**config.mk**
```make
export PLATFORM = ihp-sg13g2
export DESIGN_NAME = uart_echo_buffer
export DESIGN_NICKNAME = d
export VERILOG_FILES = /design/src/rtl/uart_echo_pkg.sv /design/src/rtl/sync_fifo.sv /design/src/rtl/uart_echo_buffer.sv
export SDC_FILE = /design/constraint.sdc
export NUM_CORES = 1
export LEC_CHECK = 0
export BUFFER_PORTS_ARGS = -buffer_cell sg13g2_buf_2
export CELL_PAD_IN_SITES_DETAIL_PLACEMENT = 0
export CELL_PAD_IN_SITES_GLOBAL_PLACEMENT = 1
export CORE_ASPECT_RATIO = 1.5
export CORE_MARGIN = 30
export CORE_UTILIZATION = 40
export DETAILED_ROUTE_END_ITERATION = 8
export GPL_TIMING_DRIVEN = 0
export PLACE_DENSITY_LB_ADDON = 0.1
export SYNTH_ARGS = -nofsm -noshare
export SYNTH_HDL_FRONTEND = slang
export SYNTH_SLANG_ARGS = --single-unit
```
**constraint.sdc**
```tcl
create_clock -name clk -period 4.82 [get_ports clk]
set_input_delay 0.241 -clock clk [delete_from_list [all_inputs] [get_ports clk]]
set_output_delay 0.241 -clock clk [all_outputs]
set_load 0.005 [all_outputs]
```
**src/rtl/uart_echo_pkg.sv**
```systemverilog
// Shared types and constants for the UART echo buffer.
// Optional build macro: UART_ECHO_CASE_FOLD_EN (enables fold_case on RX push).
package uart_echo_pkg;

  typedef enum logic [0:0] {
    RX_IDLE = 1'b0,
    RX_ACK  = 1'b1
  } rx_state_e;

  typedef enum logic [1:0] {
    TX_IDLE = 2'd0,
    TX_REQ  = 2'd1,
    TX_BUSY = 2'd2
  } tx_state_e;

  localparam logic [7:0] ASCII_LOWER_A = 8'h61;
  localparam logic [7:0] ASCII_LOWER_Z = 8'h7A;

  // Widths for the default 16-entry buffer; use the functions for other depths.
  localparam int unsigned FIFO_DEPTH_DEF = 16;
  localparam int unsigned LEVEL_W        = $clog2(FIFO_DEPTH_DEF + 1);
  localparam int unsigned PTR_W          = $clog2(FIFO_DEPTH_DEF);

  function automatic int unsigned level_w(input int unsigned depth);
    return $clog2(depth + 1);
  endfunction

  function automatic int unsigned ptr_w(input int unsigned depth);
    return (depth < 2) ? 1 : $clog2(depth);
  endfunction

  // ASCII lower-case letters become upper-case; everything else passes through.
  function automatic logic [7:0] fold_case(input logic [7:0] d);
    if (d >= ASCII_LOWER_A && d <= ASCII_LOWER_Z) return d & 8'hDF;
    return d;
  endfunction

endpackage

```
**src/rtl/sync_fifo.sv**
```systemverilog
// Single-clock FIFO with a registered head word (rdata always shows the
// oldest entry while not empty). Push on full and pop on empty are ignored.
module sync_fifo
  import uart_echo_pkg::*;
#(
  parameter int unsigned DATA_WIDTH = 8,
  parameter int unsigned FIFO_DEPTH = 16
) (
  input  logic                                  clk,
  input  logic                                  reset_n,
  input  logic                                  push,
  input  logic                                  pop,
  input  logic [DATA_WIDTH-1:0]                 wdata,
  output logic [DATA_WIDTH-1:0]                 rdata,
  output logic                                  full,
  output logic                                  empty,
  output logic [$clog2(FIFO_DEPTH+1)-1:0]       level
);

  localparam int unsigned PW = ptr_w(FIFO_DEPTH);
  localparam int unsigned LW = $clog2(FIFO_DEPTH + 1);

  logic [DATA_WIDTH-1:0] mem [FIFO_DEPTH];
  logic [PW-1:0]         wr_ptr, rd_ptr, rd_next;
  logic                  do_push, do_pop;

  assign full    = (level == LW'(FIFO_DEPTH));
  assign empty   = (level == '0);
  assign do_push = push && !full;
  assign do_pop  = pop && !empty;
  // Depth is a power of two, so pointer arithmetic wraps naturally.
  assign rd_next = do_pop ? rd_ptr + PW'(1) : rd_ptr;

  // Storage array: no reset needed, contents are qualified by level.
  always_ff @(posedge clk) begin
    if (do_push) mem[wr_ptr] <= wdata;
  end

  // Pointers and occupancy.
  always_ff @(posedge clk or negedge reset_n) begin
    if (!reset_n) begin
      wr_ptr <= '0;
      rd_ptr <= '0;
      level  <= '0;
    end else begin
      if (do_push) wr_ptr <= wr_ptr + PW'(1);
      rd_ptr <= rd_next;
      case ({do_push, do_pop})
        2'b10:   level <= level + LW'(1);
        2'b01:   level <= level - LW'(1);
        default: level <= level;
      endcase
    end
  end

  // Head register: bypass the write when the incoming word becomes the new head.
  always_ff @(posedge clk or negedge reset_n) begin
    if (!reset_n)                          rdata <= '0;
    else if (do_push && wr_ptr == rd_next) rdata <= wdata;
    else                                   rdata <= mem[rd_next];
  end

endmodule

```
**src/rtl/uart_echo_buffer.sv**
```systemverilog
// UART echo controller: RX words are acknowledged, queued and retransmitted
// in order with a request/ack + timeout-retry TX handshake, pause control,
// sticky overflow and a pulse-stretched activity LED.
// Optional build macro: UART_ECHO_CASE_FOLD_EN (fold ASCII lower to upper on push).
module uart_echo_buffer
  import uart_echo_pkg::*;
#(
  parameter int unsigned DATA_WIDTH      = 8,
  parameter int unsigned FIFO_DEPTH      = 16,
  parameter int unsigned LED_HOLD_CYCLES = 2500000,
  parameter int unsigned REQ_TIMEOUT     = 1024
) (
  input  logic                            clk,
  input  logic                            reset_n,
  input  logic                            rx_ready,
  input  logic [DATA_WIDTH-1:0]           rx_data,
  output logic                            rx_clear,
  output logic [DATA_WIDTH-1:0]           tx_data,
  output logic                            tx_request,
  input  logic                            tx_active,
  input  logic                            enable,
  input  logic                            overflow_clr,
  output logic [$clog2(FIFO_DEPTH+1)-1:0] fifo_level,
  output logic                            overflow,
  output logic                            led
);

  localparam int unsigned TMO_W = $clog2(REQ_TIMEOUT + 1);
  localparam int unsigned LED_W = $clog2(LED_HOLD_CYCLES + 1);

  if (FIFO_DEPTH < 2 || (FIFO_DEPTH & (FIFO_DEPTH - 1)) != 0) begin : g_depth_bad
    $error("FIFO_DEPTH must be a power of two and at least 2");
  end

  rx_state_e             rx_state, rx_state_d;
  tx_state_e             tx_state, tx_state_d;
  logic                  rx_clear_d, tx_request_d, overflow_d;
  logic [DATA_WIDTH-1:0] tx_data_d, push_data, fifo_rdata;
  logic [TMO_W-1:0]      tmr, tmr_d;
  logic [LED_W-1:0]      led_cnt;
  logic                  fifo_push, fifo_pop, fifo_full, fifo_empty, drop;

`ifdef UART_ECHO_CASE_FOLD_EN
  if (DATA_WIDTH != 8) begin : g_fold_bad
    $error("UART_ECHO_CASE_FOLD_EN requires DATA_WIDTH == 8");
  end else begin : g_fold
    assign push_data = fold_case(rx_data);
  end
`else
  assign push_data = rx_data;
`endif

  sync_fifo #(
    .DATA_WIDTH (DATA_WIDTH),
    .FIFO_DEPTH (FIFO_DEPTH)
  ) u_fifo (
    .clk     (clk),
    .reset_n (reset_n),
    .push    (fifo_push),
    .pop     (fifo_pop),
    .wdata   (push_data),
    .rdata   (fifo_rdata),
    .full    (fifo_full),
    .empty   (fifo_empty),
    .level   (fifo_level)
  );

  // RX handshake: one push (or drop) per rx_ready assertion, clear held until rx_ready falls.
  always_comb begin
    rx_state_d = rx_state;
    rx_clear_d = rx_clear;
    fifo_push  = 1'b0;
    drop       = 1'b0;
    case (rx_state)
      RX_IDLE: begin
        if (rx_ready) begin
          if (fifo_full) drop      = 1'b1;
          else           fifo_push = 1'b1;
          rx_clear_d = 1'b1;
          rx_state_d = RX_ACK;
        end
      end
      RX_ACK: begin
        if (!rx_ready) begin
          rx_clear_d = 1'b0;
          rx_state_d = RX_IDLE;
        end
      end
      default: begin
        rx_clear_d = 1'b0;
        rx_state_d = RX_IDLE;
      end
    endcase
  end

  // RX state and registered clear.
  always_ff @(posedge clk or negedge reset_n) begin
    if (!reset_n) begin
      rx_state <= RX_IDLE;
      rx_clear <= 1'b0;
    end else begin
      rx_state <= rx_state_d;
      rx_clear <= rx_clear_d;
    end
  end

  // TX handshake: request the head, pop only once the transmitter answers, retry on timeout.
  always_comb begin
    tx_state_d   = tx_state;
    tx_request_d = tx_request;
    tx_data_d    = tx_data;
    tmr_d        = tmr;
    fifo_pop     = 1'b0;
    case (tx_state)
      TX_IDLE: begin
        if (enable && !fifo_empty && !tx_active) begin
          tx_data_d    = fifo_rdata;
          tx_request_d = 1'b1;
          tmr_d        = '0;
          tx_state_d   = TX_REQ;
        end
      end
      TX_REQ: begin
        if (tx_active) begin
          tx_request_d = 1'b0;
          fifo_pop     = 1'b1;
          tx_state_d   = TX_BUSY;
        end else if (tmr == TMO_W'(REQ_TIMEOUT - 1)) begin
          tx_request_d = 1'b0;
          tx_state_d   = TX_IDLE;
        end else begin
          tmr_d = tmr + TMO_W'(1);
        end
      end
      TX_BUSY: begin
        if (!tx_active) tx_state_d = TX_IDLE;
      end
      default: begin
        tx_request_d = 1'b0;
        tx_state_d   = TX_IDLE;
      end
    endcase
  end

  // TX state, request, data and timeout counter.
  always_ff @(posedge clk or negedge reset_n) begin
    if (!reset_n) begin
      tx_state   <= TX_IDLE;
      tx_request <= 1'b0;
      tx_data    <= '0;
      tmr        <= '0;
    end else begin
      tx_state   <= tx_state_d;
      tx_request <= tx_request_d;
      tx_data    <= tx_data_d;
      tmr        <= tmr_d;
    end
  end

  // Sticky overflow: a drop in the same cycle as a clear keeps the flag set.
  assign overflow_d = drop ? 1'b1 : (overflow_clr ? 1'b0 : overflow);

  // Overflow flag register.
  always_ff @(posedge clk or negedge reset_n) begin
    if (!reset_n) overflow <= 1'b0;
    else          overflow <= overflow_d;
  end

  // Activity LED: reload on every accepted word, lit while the countdown runs.
  always_ff @(posedge clk or negedge reset_n) begin
    if (!reset_n) begin
      led_cnt <= '0;
      led     <= 1'b0;
    end else if (fifo_push) begin
      led_cnt <= LED_W'(LED_HOLD_CYCLES);
      led     <= (LED_HOLD_CYCLES != 0);
    end else if (led_cnt != '0) begin
      led_cnt <= led_cnt - LED_W'(1);
      led     <= (led_cnt != LED_W'(1));
    end
  end

endmodule

```
==> flow_metrics.env, run 1 <==
export IMPL_cpPeakStageDelay_ns=0.32
export IMPL_synth_top_area_share=0.513
export IMPL_core_mm2=0.0467
export IMPL_slowest_stage="nor4_2"
export IMPL_ys_seq_area_frac=0.513
export IMPL_clkPwrFrac=0.223
export IMPL_slew_headroom=0.853
export IMPL_post_route_period_util=0.536
export IMPL_slew_violations=0
export IMPL_cp_arrival_ns=2.84
export IMPL_num_antenna_cells=0
export IMPL_leakagePower_nw=1670
export IMPL_area_growth_synth_to_final_pct=16.7
export IMPL_crit_required_ns=5.07
export IMPL_initial_core_util=0.403
export IMPL_nets=1335
export IMPL_first_pass_iters=4
export IMPL_synthTopCellsByArea="dfrbpq_1 (51%), mux2_1 (14%), o21ai_1 (6.7%)"
export IMPL_grt_max_degree=17
export IMPL_gp_congestion=0.489
export IMPL_postCtsSetupBuffers=0
export IMPL_totalWireLength_mm=45.5
export IMPL_grt_pass1_vias=8599
export IMPL_top_level_ports=31
export IMPL_grt_use_total=0.0787
export IMPL_end_kind="flip-flop"
export IMPL_yosys_warnings=1
export IMPL_hpwlAfterDp_mm=35.2
export IMPL_vias=8617
export IMPL_fmax_ghz=0.387
export IMPL_fin_skew_ns=0.00795
export IMPL_antenna_left=0
export IMPL_syn_cell_area_mm2=0.0188
export IMPL_finalHoldViolations=0
export IMPL_maxCapViolCount=0
export IMPL_num_fill_cells=2763
export IMPL_drv_fanout=1
export IMPL_path_cells="buf_8 -> nor4_2 -> nand2_1 -> buf_4 -> buf_1 -> nand2_1 -> buf_4 -> buf_1 -> buf_2 -> buf_1 -> o21ai_1 -> a21oi_1 -> o21ai_1 -> o21ai_1 -> mux2_1"
export IMPL_clock_sinks=197
export IMPL_violations="fanout limit"
export IMPL_ff_latch_area_mm2=0.00965
export IMPL_period_minus_slack_ns=2.58
export IMPL_grt_pass1_wl_mm=66.1
export IMPL_worstSetupStartpointType="flip-flop"
export IMPL_rsz0062_at_grt="false"
export IMPL_multiInputGateArea_mm2=0.00815
export IMPL_rows=70
export IMPL_worst_pin_slew_ns=0.369
export IMPL_ys_ff_latch=197
export IMPL_dpl_worst_slack_ns=2.22
export IMPL_postLayoutCoreUtil=0.470
export IMPL_critical_path_class="flip-flop to flip-flop"
export IMPL_internal_power_mw=4.82
export IMPL_root_buffer="buf_8"
export IMPL_io_buffers=22
export IMPL_syn_inst=1055
export IMPL_synth_top_flop_cell="dfrbpq_1"
export IMPL_path_max_fanout=8
export IMPL_drt_iter0_markers=534
export IMPL_dieArea_mm2=0.0772
export IMPL_clk_transition_reported_paths_ns=0.03
export IMPL_setup_violations=0
export IMPL_fin_ws_ns=2.24
export IMPL_ir_worst_vdd_uv=5110
export IMPL_clkLatencyLatePin_ns=0.38
export IMPL_wire_per_inst_um=34.4
export IMPL_cts_tree="done"
export IMPL_vias_per_cell=6.51
export IMPL_route_detailed_drc=0
export IMPL_netlist_cell_type_count=35
export IMPL_cts_htree_levels=5
export IMPL_hold_path_class="input pin to flip-flop"
export IMPL_p_seq_frac=0.478
export IMPL_drive_above_1_share=0.0846
export IMPL_synth_largest_area_cell="dfrbpq_1"
export IMPL_chipWidth_um=237
export IMPL_setup_tns_ns=0
export IMPL_n_tap_cell=0
export IMPL_cts_buffers=49
export IMPL_switching_power_mw=1.94
export IMPL_grt_ovfl_total=0
export IMPL_netSwitchingFraction=0.287
export IMPL_power_density_mw_per_mm2=308
export IMPL_status="complete, but fails checks"
export IMPL_dieHeight_um=326
export IMPL_power_frac_comb=0.299
export IMPL_avgSynthCellArea_um2=17.8
export IMPL_antenna_found_initial=0
export IMPL_path_buf_inv=7
export IMPL_critPathTopFamily="buffers and inverters"
export IMPL_cts_buffer_depth=3
per-stage QoR:
step	hold WS, ns	std cells	area (um2)	power (mW)
5_1_grt	0.0166	1324	22000	7.10
3_3_place_gp	0.281	1204	19900	5.16
3_5_place_dp	0.281	1269	20400	5.26
4_1_cts	0.00825	1324	22000	6.78
6_report	0.0475	1324	22000	6.77
2_1_floorplan	0.269	1182	19700	4.50
cell type report:
cell class              instances  area share
plain buffers                  99      0.0395
clock buffers                  49      0.0685
clock inverters                 5     0.00124
inverters                      27     0.00677
multi-input cells             731       0.371
flip-flops and latches        197       0.439
tie cells                     128      0.0423
repair buffers                 88      0.0313
sequential cells by signal, indices dropped and copies added, names as in the netlist:
name           count
tx_request         1
u_fifo.level       5
u_fifo.wr_ptr      4
tx_data            8
overflow           1
tx_state           2
led                1
led_cnt           22
u_fifo.rd_ptr      4
rx_clear           1
u_fifo.mem       128
u_fifo.rdata       8
tmr               11
rx_state           1
Yosys cell counts (10+ instances only):
library cell  number
a21oi_1           76
and2_1            37
buf_1             67
buf_2             17
buf_4             14
dfrbpq_1         197
inv_1             26
mux2_1           144
nand2_1           45
nand2b_1          10
nand3_1           70
nand4_1           30
nor2_1            46
nor2b_1           35
nor3_1            21
o21ai_1          140
xnor2_1           18
placed cells by master (no fill, tap or decap), drive strengths merged, types with 7 or more instances in the layout:
cell / count
buf: 235
xor2: 9
nor2b: 35
nand4: 30
dfrbpq: 197
nor3: 22
o21ai: 140
mux2: 144
nand2: 46
a22oi: 8
a21o: 9
nand3b: 7
xnor2: 18
tiehi: 128
and2: 37
nand2b: 10
nand3: 70
nor2: 48
nor4: 7
inv: 32
a21oi: 78
layer usage:
metal / track usage / vias to the layer above / wire length, um
Metal1: - / 4261 / -
Metal2: 0.208 / 4072 / 24400
Metal3: 0.110 / 280 / 18000
Metal4: 0.00676 / 4 / 3010
Metal5: 0 / - / 44
worst register-to-register path, delay by kind of cell (launching register included):
kind                   cells  stage delay [ns]
AO/OA/AOI/OAI              4             0.58
buffers and inverters      7             1.03
flip-flops                 1             0.19
multiplexers               1             0.15
AND/OR/NAND/NOR            3             0.51
repair_timing:
| item | 4_1_cts | 5_1_grt |
|---|---|---|
| hold buffers | 1 | 0 |
| resized for setup | 0 | 0 |
| endpoints found under the hold margin | 1 | 0 |
final timing paths:
kind                            startpoint         endpoint  slack (ns)  depth (start not counted)
min in group asynchronous          reset_n  u_fifo.rdata[4]        0.41                          3
setup reg to reg           u_fifo.level[0]  u_fifo.rdata[2]        2.24                         15
max in group asynchronous          reset_n      led_cnt[21]        4.00                          4
hold / removal                   tx_active      tx_state[1]        0.05                          3
setup / recovery           u_fifo.level[0]  u_fifo.rdata[2]        2.24                         15
hold reg to reg                   overflow         overflow        0.29                          2
power groups by stage:
stage               Combinational (mW)  Clock, mW  Sequential [mW]
floorplan                         1.32          0             3.19
global placement                  1.92          0             3.25
detailed placement                2.00          0             3.26
CTS                               2.02       1.53             3.24
global route                      2.22       1.59             3.28
finish                            2.02       1.51             3.23
cells by family after synthesis:
logic type	Yosys count	synth area share
AND/OR/NAND/NOR	323	0.155
AO/OA/AOI/OAI	237	0.118
flip-flops	197	0.513
multiplexers	144	0.139
buffers and inverters	126	0.0540
XOR/XNOR	27	0.0208
other	1	0.000386
Note: power is estimated with default switching activity, not from simulation.
==> run 2, diff against run 1 <==
clock period = 2.1 ns   (was 4.82 ns; I/O delays follow)
==> run 2 against run 1 <==
  * The run still ends with fanout limit unresolved
  * Sequential share of layout area is 1.0 points lower
  * Register-to-register slack got worse by 2.1 ns
  * Wire length increased by 0.67%
  * Cell area is 2.4% higher
  * Final cell count is 1.9% higher
  * Critical path depth decreased by 4
  * Combinational power rose by 150%
  * Worst hold slack improved by 0.020 ns
==> flow_metrics.env, run 2 (synthesis results as in run 1) <==
export IMPL_top_register="u_fifo.mem"
export IMPL_mostFrequentLayoutCells="dfrbpq_1 (196), mux2_1 (144), o21ai_1 (140), tiehi (128), buf_1 (114)"
export IMPL_mostFrequentLayoutCell="dfrbpq_1"
export IMPL_vias_per_cell=6.49
export IMPL_cts_buffers=49
export IMPL_core_mm2=0.0467
export IMPL_largest_reg_flops=128
export IMPL_gp_congestion=0.489
export IMPL_initial_core_util=0.403
export IMPL_clkLatencyLatePin_ns=0.38
export IMPL_internal_power_mw=11.3
export IMPL_antenna_found_initial=0
export IMPL_rows=70
export IMPL_hold_path_class="input pin to flip-flop"
export IMPL_r2r_start="u_fifo.rd_ptr[1]"
export IMPL_slew_headroom=0.848
export IMPL_wire_per_inst_um=34.0
export IMPL_dieArea_mm2=0.0772
export IMPL_crit_required_ns=2.36
export IMPL_clock_sinks=197
export IMPL_critical_path_class="flip-flop to flip-flop"
export IMPL_grt_ovfl_total=0
export IMPL_clk_transition_reported_paths_ns=0.03
export IMPL_route_detailed_drc=0
export IMPL_stdcell_count=1349
export IMPL_violations="fanout limit"
export IMPL_p_total_mw=15.9
export IMPL_largest_registers="u_fifo.mem x128, led_cnt x22, tmr x11"
export IMPL_fin_skew_ns=0.00770
export IMPL_first_pass_iters=5
export IMPL_cp_arrival_ns=2.25
export IMPL_vias=8758
export IMPL_power_frac_comb=0.314
export IMPL_slew_violations=0
export IMPL_chipWidth_um=237
export IMPL_min_delay_start="rx_data[5]"
export IMPL_r2r_setup_slack_ns=0.11
export IMPL_area_growth_synth_to_final_pct=19.4
export IMPL_cts_buffer_depth=3
export IMPL_power_density_mw_per_mm2=707
export IMPL_leakagePower_nw=1640
export IMPL_switching_power_mw=4.55
export IMPL_hpwlAfterDp_mm=35.2
export IMPL_path_max_fanout=8
export IMPL_fmax_ghz=0.502
export IMPL_p_seq_frac=0.468
export IMPL_drt_iter0_markers=543
export IMPL_finalHoldViolations=0
export IMPL_io_buffers=22
export IMPL_grt_pass1_wl_mm=66.5
export IMPL_num_antenna_cells=0
export IMPL_rr_worst_depth=11
export IMPL_grt_max_degree=17
export IMPL_clkPwrFrac=0.218
export IMPL_worstSetupStartpointType="flip-flop"
export IMPL_netSwitchingFraction=0.286
export IMPL_maxCapViolCount=0
export IMPL_status="complete, but fails checks"
export IMPL_totalWireLength_mm=45.8
export IMPL_end_kind="flip-flop"
export IMPL_drv_fanout=1
export IMPL_top_level_ports=31
export IMPL_hold_path_depth=2
export IMPL_place_inst=1269
export IMPL_post_route_period_util=0.948
export IMPL_setup_violations=0
export IMPL_dieHeight_um=326
export IMPL_drive_above_1_share=0.119
export IMPL_antenna_left=0
export IMPL_ir_worst_vdd_uv=8000
export IMPL_grt_use_total=0.0791
export IMPL_period_minus_slack_ns=1.99
export IMPL_worst_pin_slew_ns=0.382
export IMPL_hold_end="u_fifo.mem[8][5]"
export IMPL_cts_htree_levels=5
export IMPL_root_buffer="buf_8"
export IMPL_grt_pass1_vias=8668
export IMPL_worstReg2RegEnd="u_fifo.rdata[7]"
export IMPL_n_tap_cell=0
export IMPL_cts_tree="done"
export IMPL_nets=1360
-- run 2: cell count changes in the layout (fill, tap and decap cells not counted), moves of 3 or more --
cell,before,now
buf_8,34,40
a21oi_1,76,73
nand2_2,1,4
a21oi_2,2,5
buf_4,14,36
buf_2,39,51
buf_1,132,114
dlygate4sd3_1,1,4
nand2_1,45,42
-- run 2: how the worst max path moves through the flow --
stage                                start              end  slack (ns)  cells after the start
after detailed placement   u_fifo.level[0]  u_fifo.rdata[2]       -0.50                     15
after CTS                 u_fifo.rd_ptr[2]  u_fifo.rdata[0]       0.006                     14
after global routing      u_fifo.rd_ptr[2]  u_fifo.rdata[0]      -0.005                     14
final                     u_fifo.rd_ptr[1]  u_fifo.rdata[7]        0.11                     11
after floorplan            u_fifo.level[0]  u_fifo.rdata[0]        0.51                     12
after global placement    u_fifo.rd_ptr[2]  u_fifo.rdata[0]       -0.11                     10
-- run 2: routing by layer --
metal / vias to the layer above / GRT usage / wire length [um]
Metal1: 4305 / - / -
Metal2: 4168 / 0.210 / 24700
Metal3: 285 / 0.111 / 18200
Metal4: 0 / 0.00604 / 2910
Metal5: - / 0 / 0
-- run 2: area by class of cell --
| cell class | count | area [um2] |
|---|---|---|
| fill | 2733 | 24300 |
| buffer | 97 | 898 |
| tie | 128 | 929 |
| clock buffer | 49 | 1500 |
| timing repair buffer | 115 | 1140 |
| multi-input combinational | 731 | 8180 |
| sequential | 197 | 9650 |
| inverter | 27 | 151 |
| clock inverter | 5 | 27.2 |
-- run 2: through the flow --
| stage | cell area [um2] | hold slack, ns | utilization | TNS (ns) | worst slack (ns) |
|---|---|---|---|---|---|
| 6_report | 22500 | 0.0671 | 0.481 | 0 | 0.109 |
| 5_1_grt | 22500 | 0.0504 | 0.481 | -0.00455 | -0.00455 |
| 4_1_cts | 22200 | 0.0441 | 0.476 | 0 | 0.00594 |
| 3_5_place_dp | 20400 | 0.218 | 0.437 | -3.45 | -0.502 |
| 3_3_place_gp | 19900 | 0.217 | 0.427 | -0.364 | -0.106 |
| 2_1_floorplan | 19700 | 0.137 | - | 0 | 0.512 |
-- run 2: power by group through the flow --
| stage | Clock (mW) | Combinational, mW | Sequential (mW) |
|---|---|---|---|
| after floorplan | 0 | 3.02 | 7.31 |
| after global placement | 0 | 4.40 | 7.46 |
| after detailed placement | 0 | 4.60 | 7.47 |
| after CTS | 3.51 | 4.84 | 7.43 |
| after global routing | 3.66 | 5.45 | 7.53 |
| final | 3.47 | 5.00 | 7.43 |
-- run 2: timing repair --
item | in CTS | in global routing
gates cloned | 0 | 0
pin swaps | 12 | 19
endpoints found under the hold margin | 5 | 0
resized for setup | 18 | 41
hold buffers | 4 | 0
endpoints found under the setup margin | 8 | 24
setup buffers | 14 | 10
-- run 2: worst max-delay path, stage by stage (launching register included) --
cell and delay [ns]:
dfrbpq_1 0.17, buf_2 0.13, nor2_1 0.33, buf_1 0.20, buf_1 0.25, o21ai_1 0.09, nand3_1 0.06, buf_4 0.11
nand3_1 0.14, nand4_1 0.18, o21ai_1 0.09, mux2_1 0.13
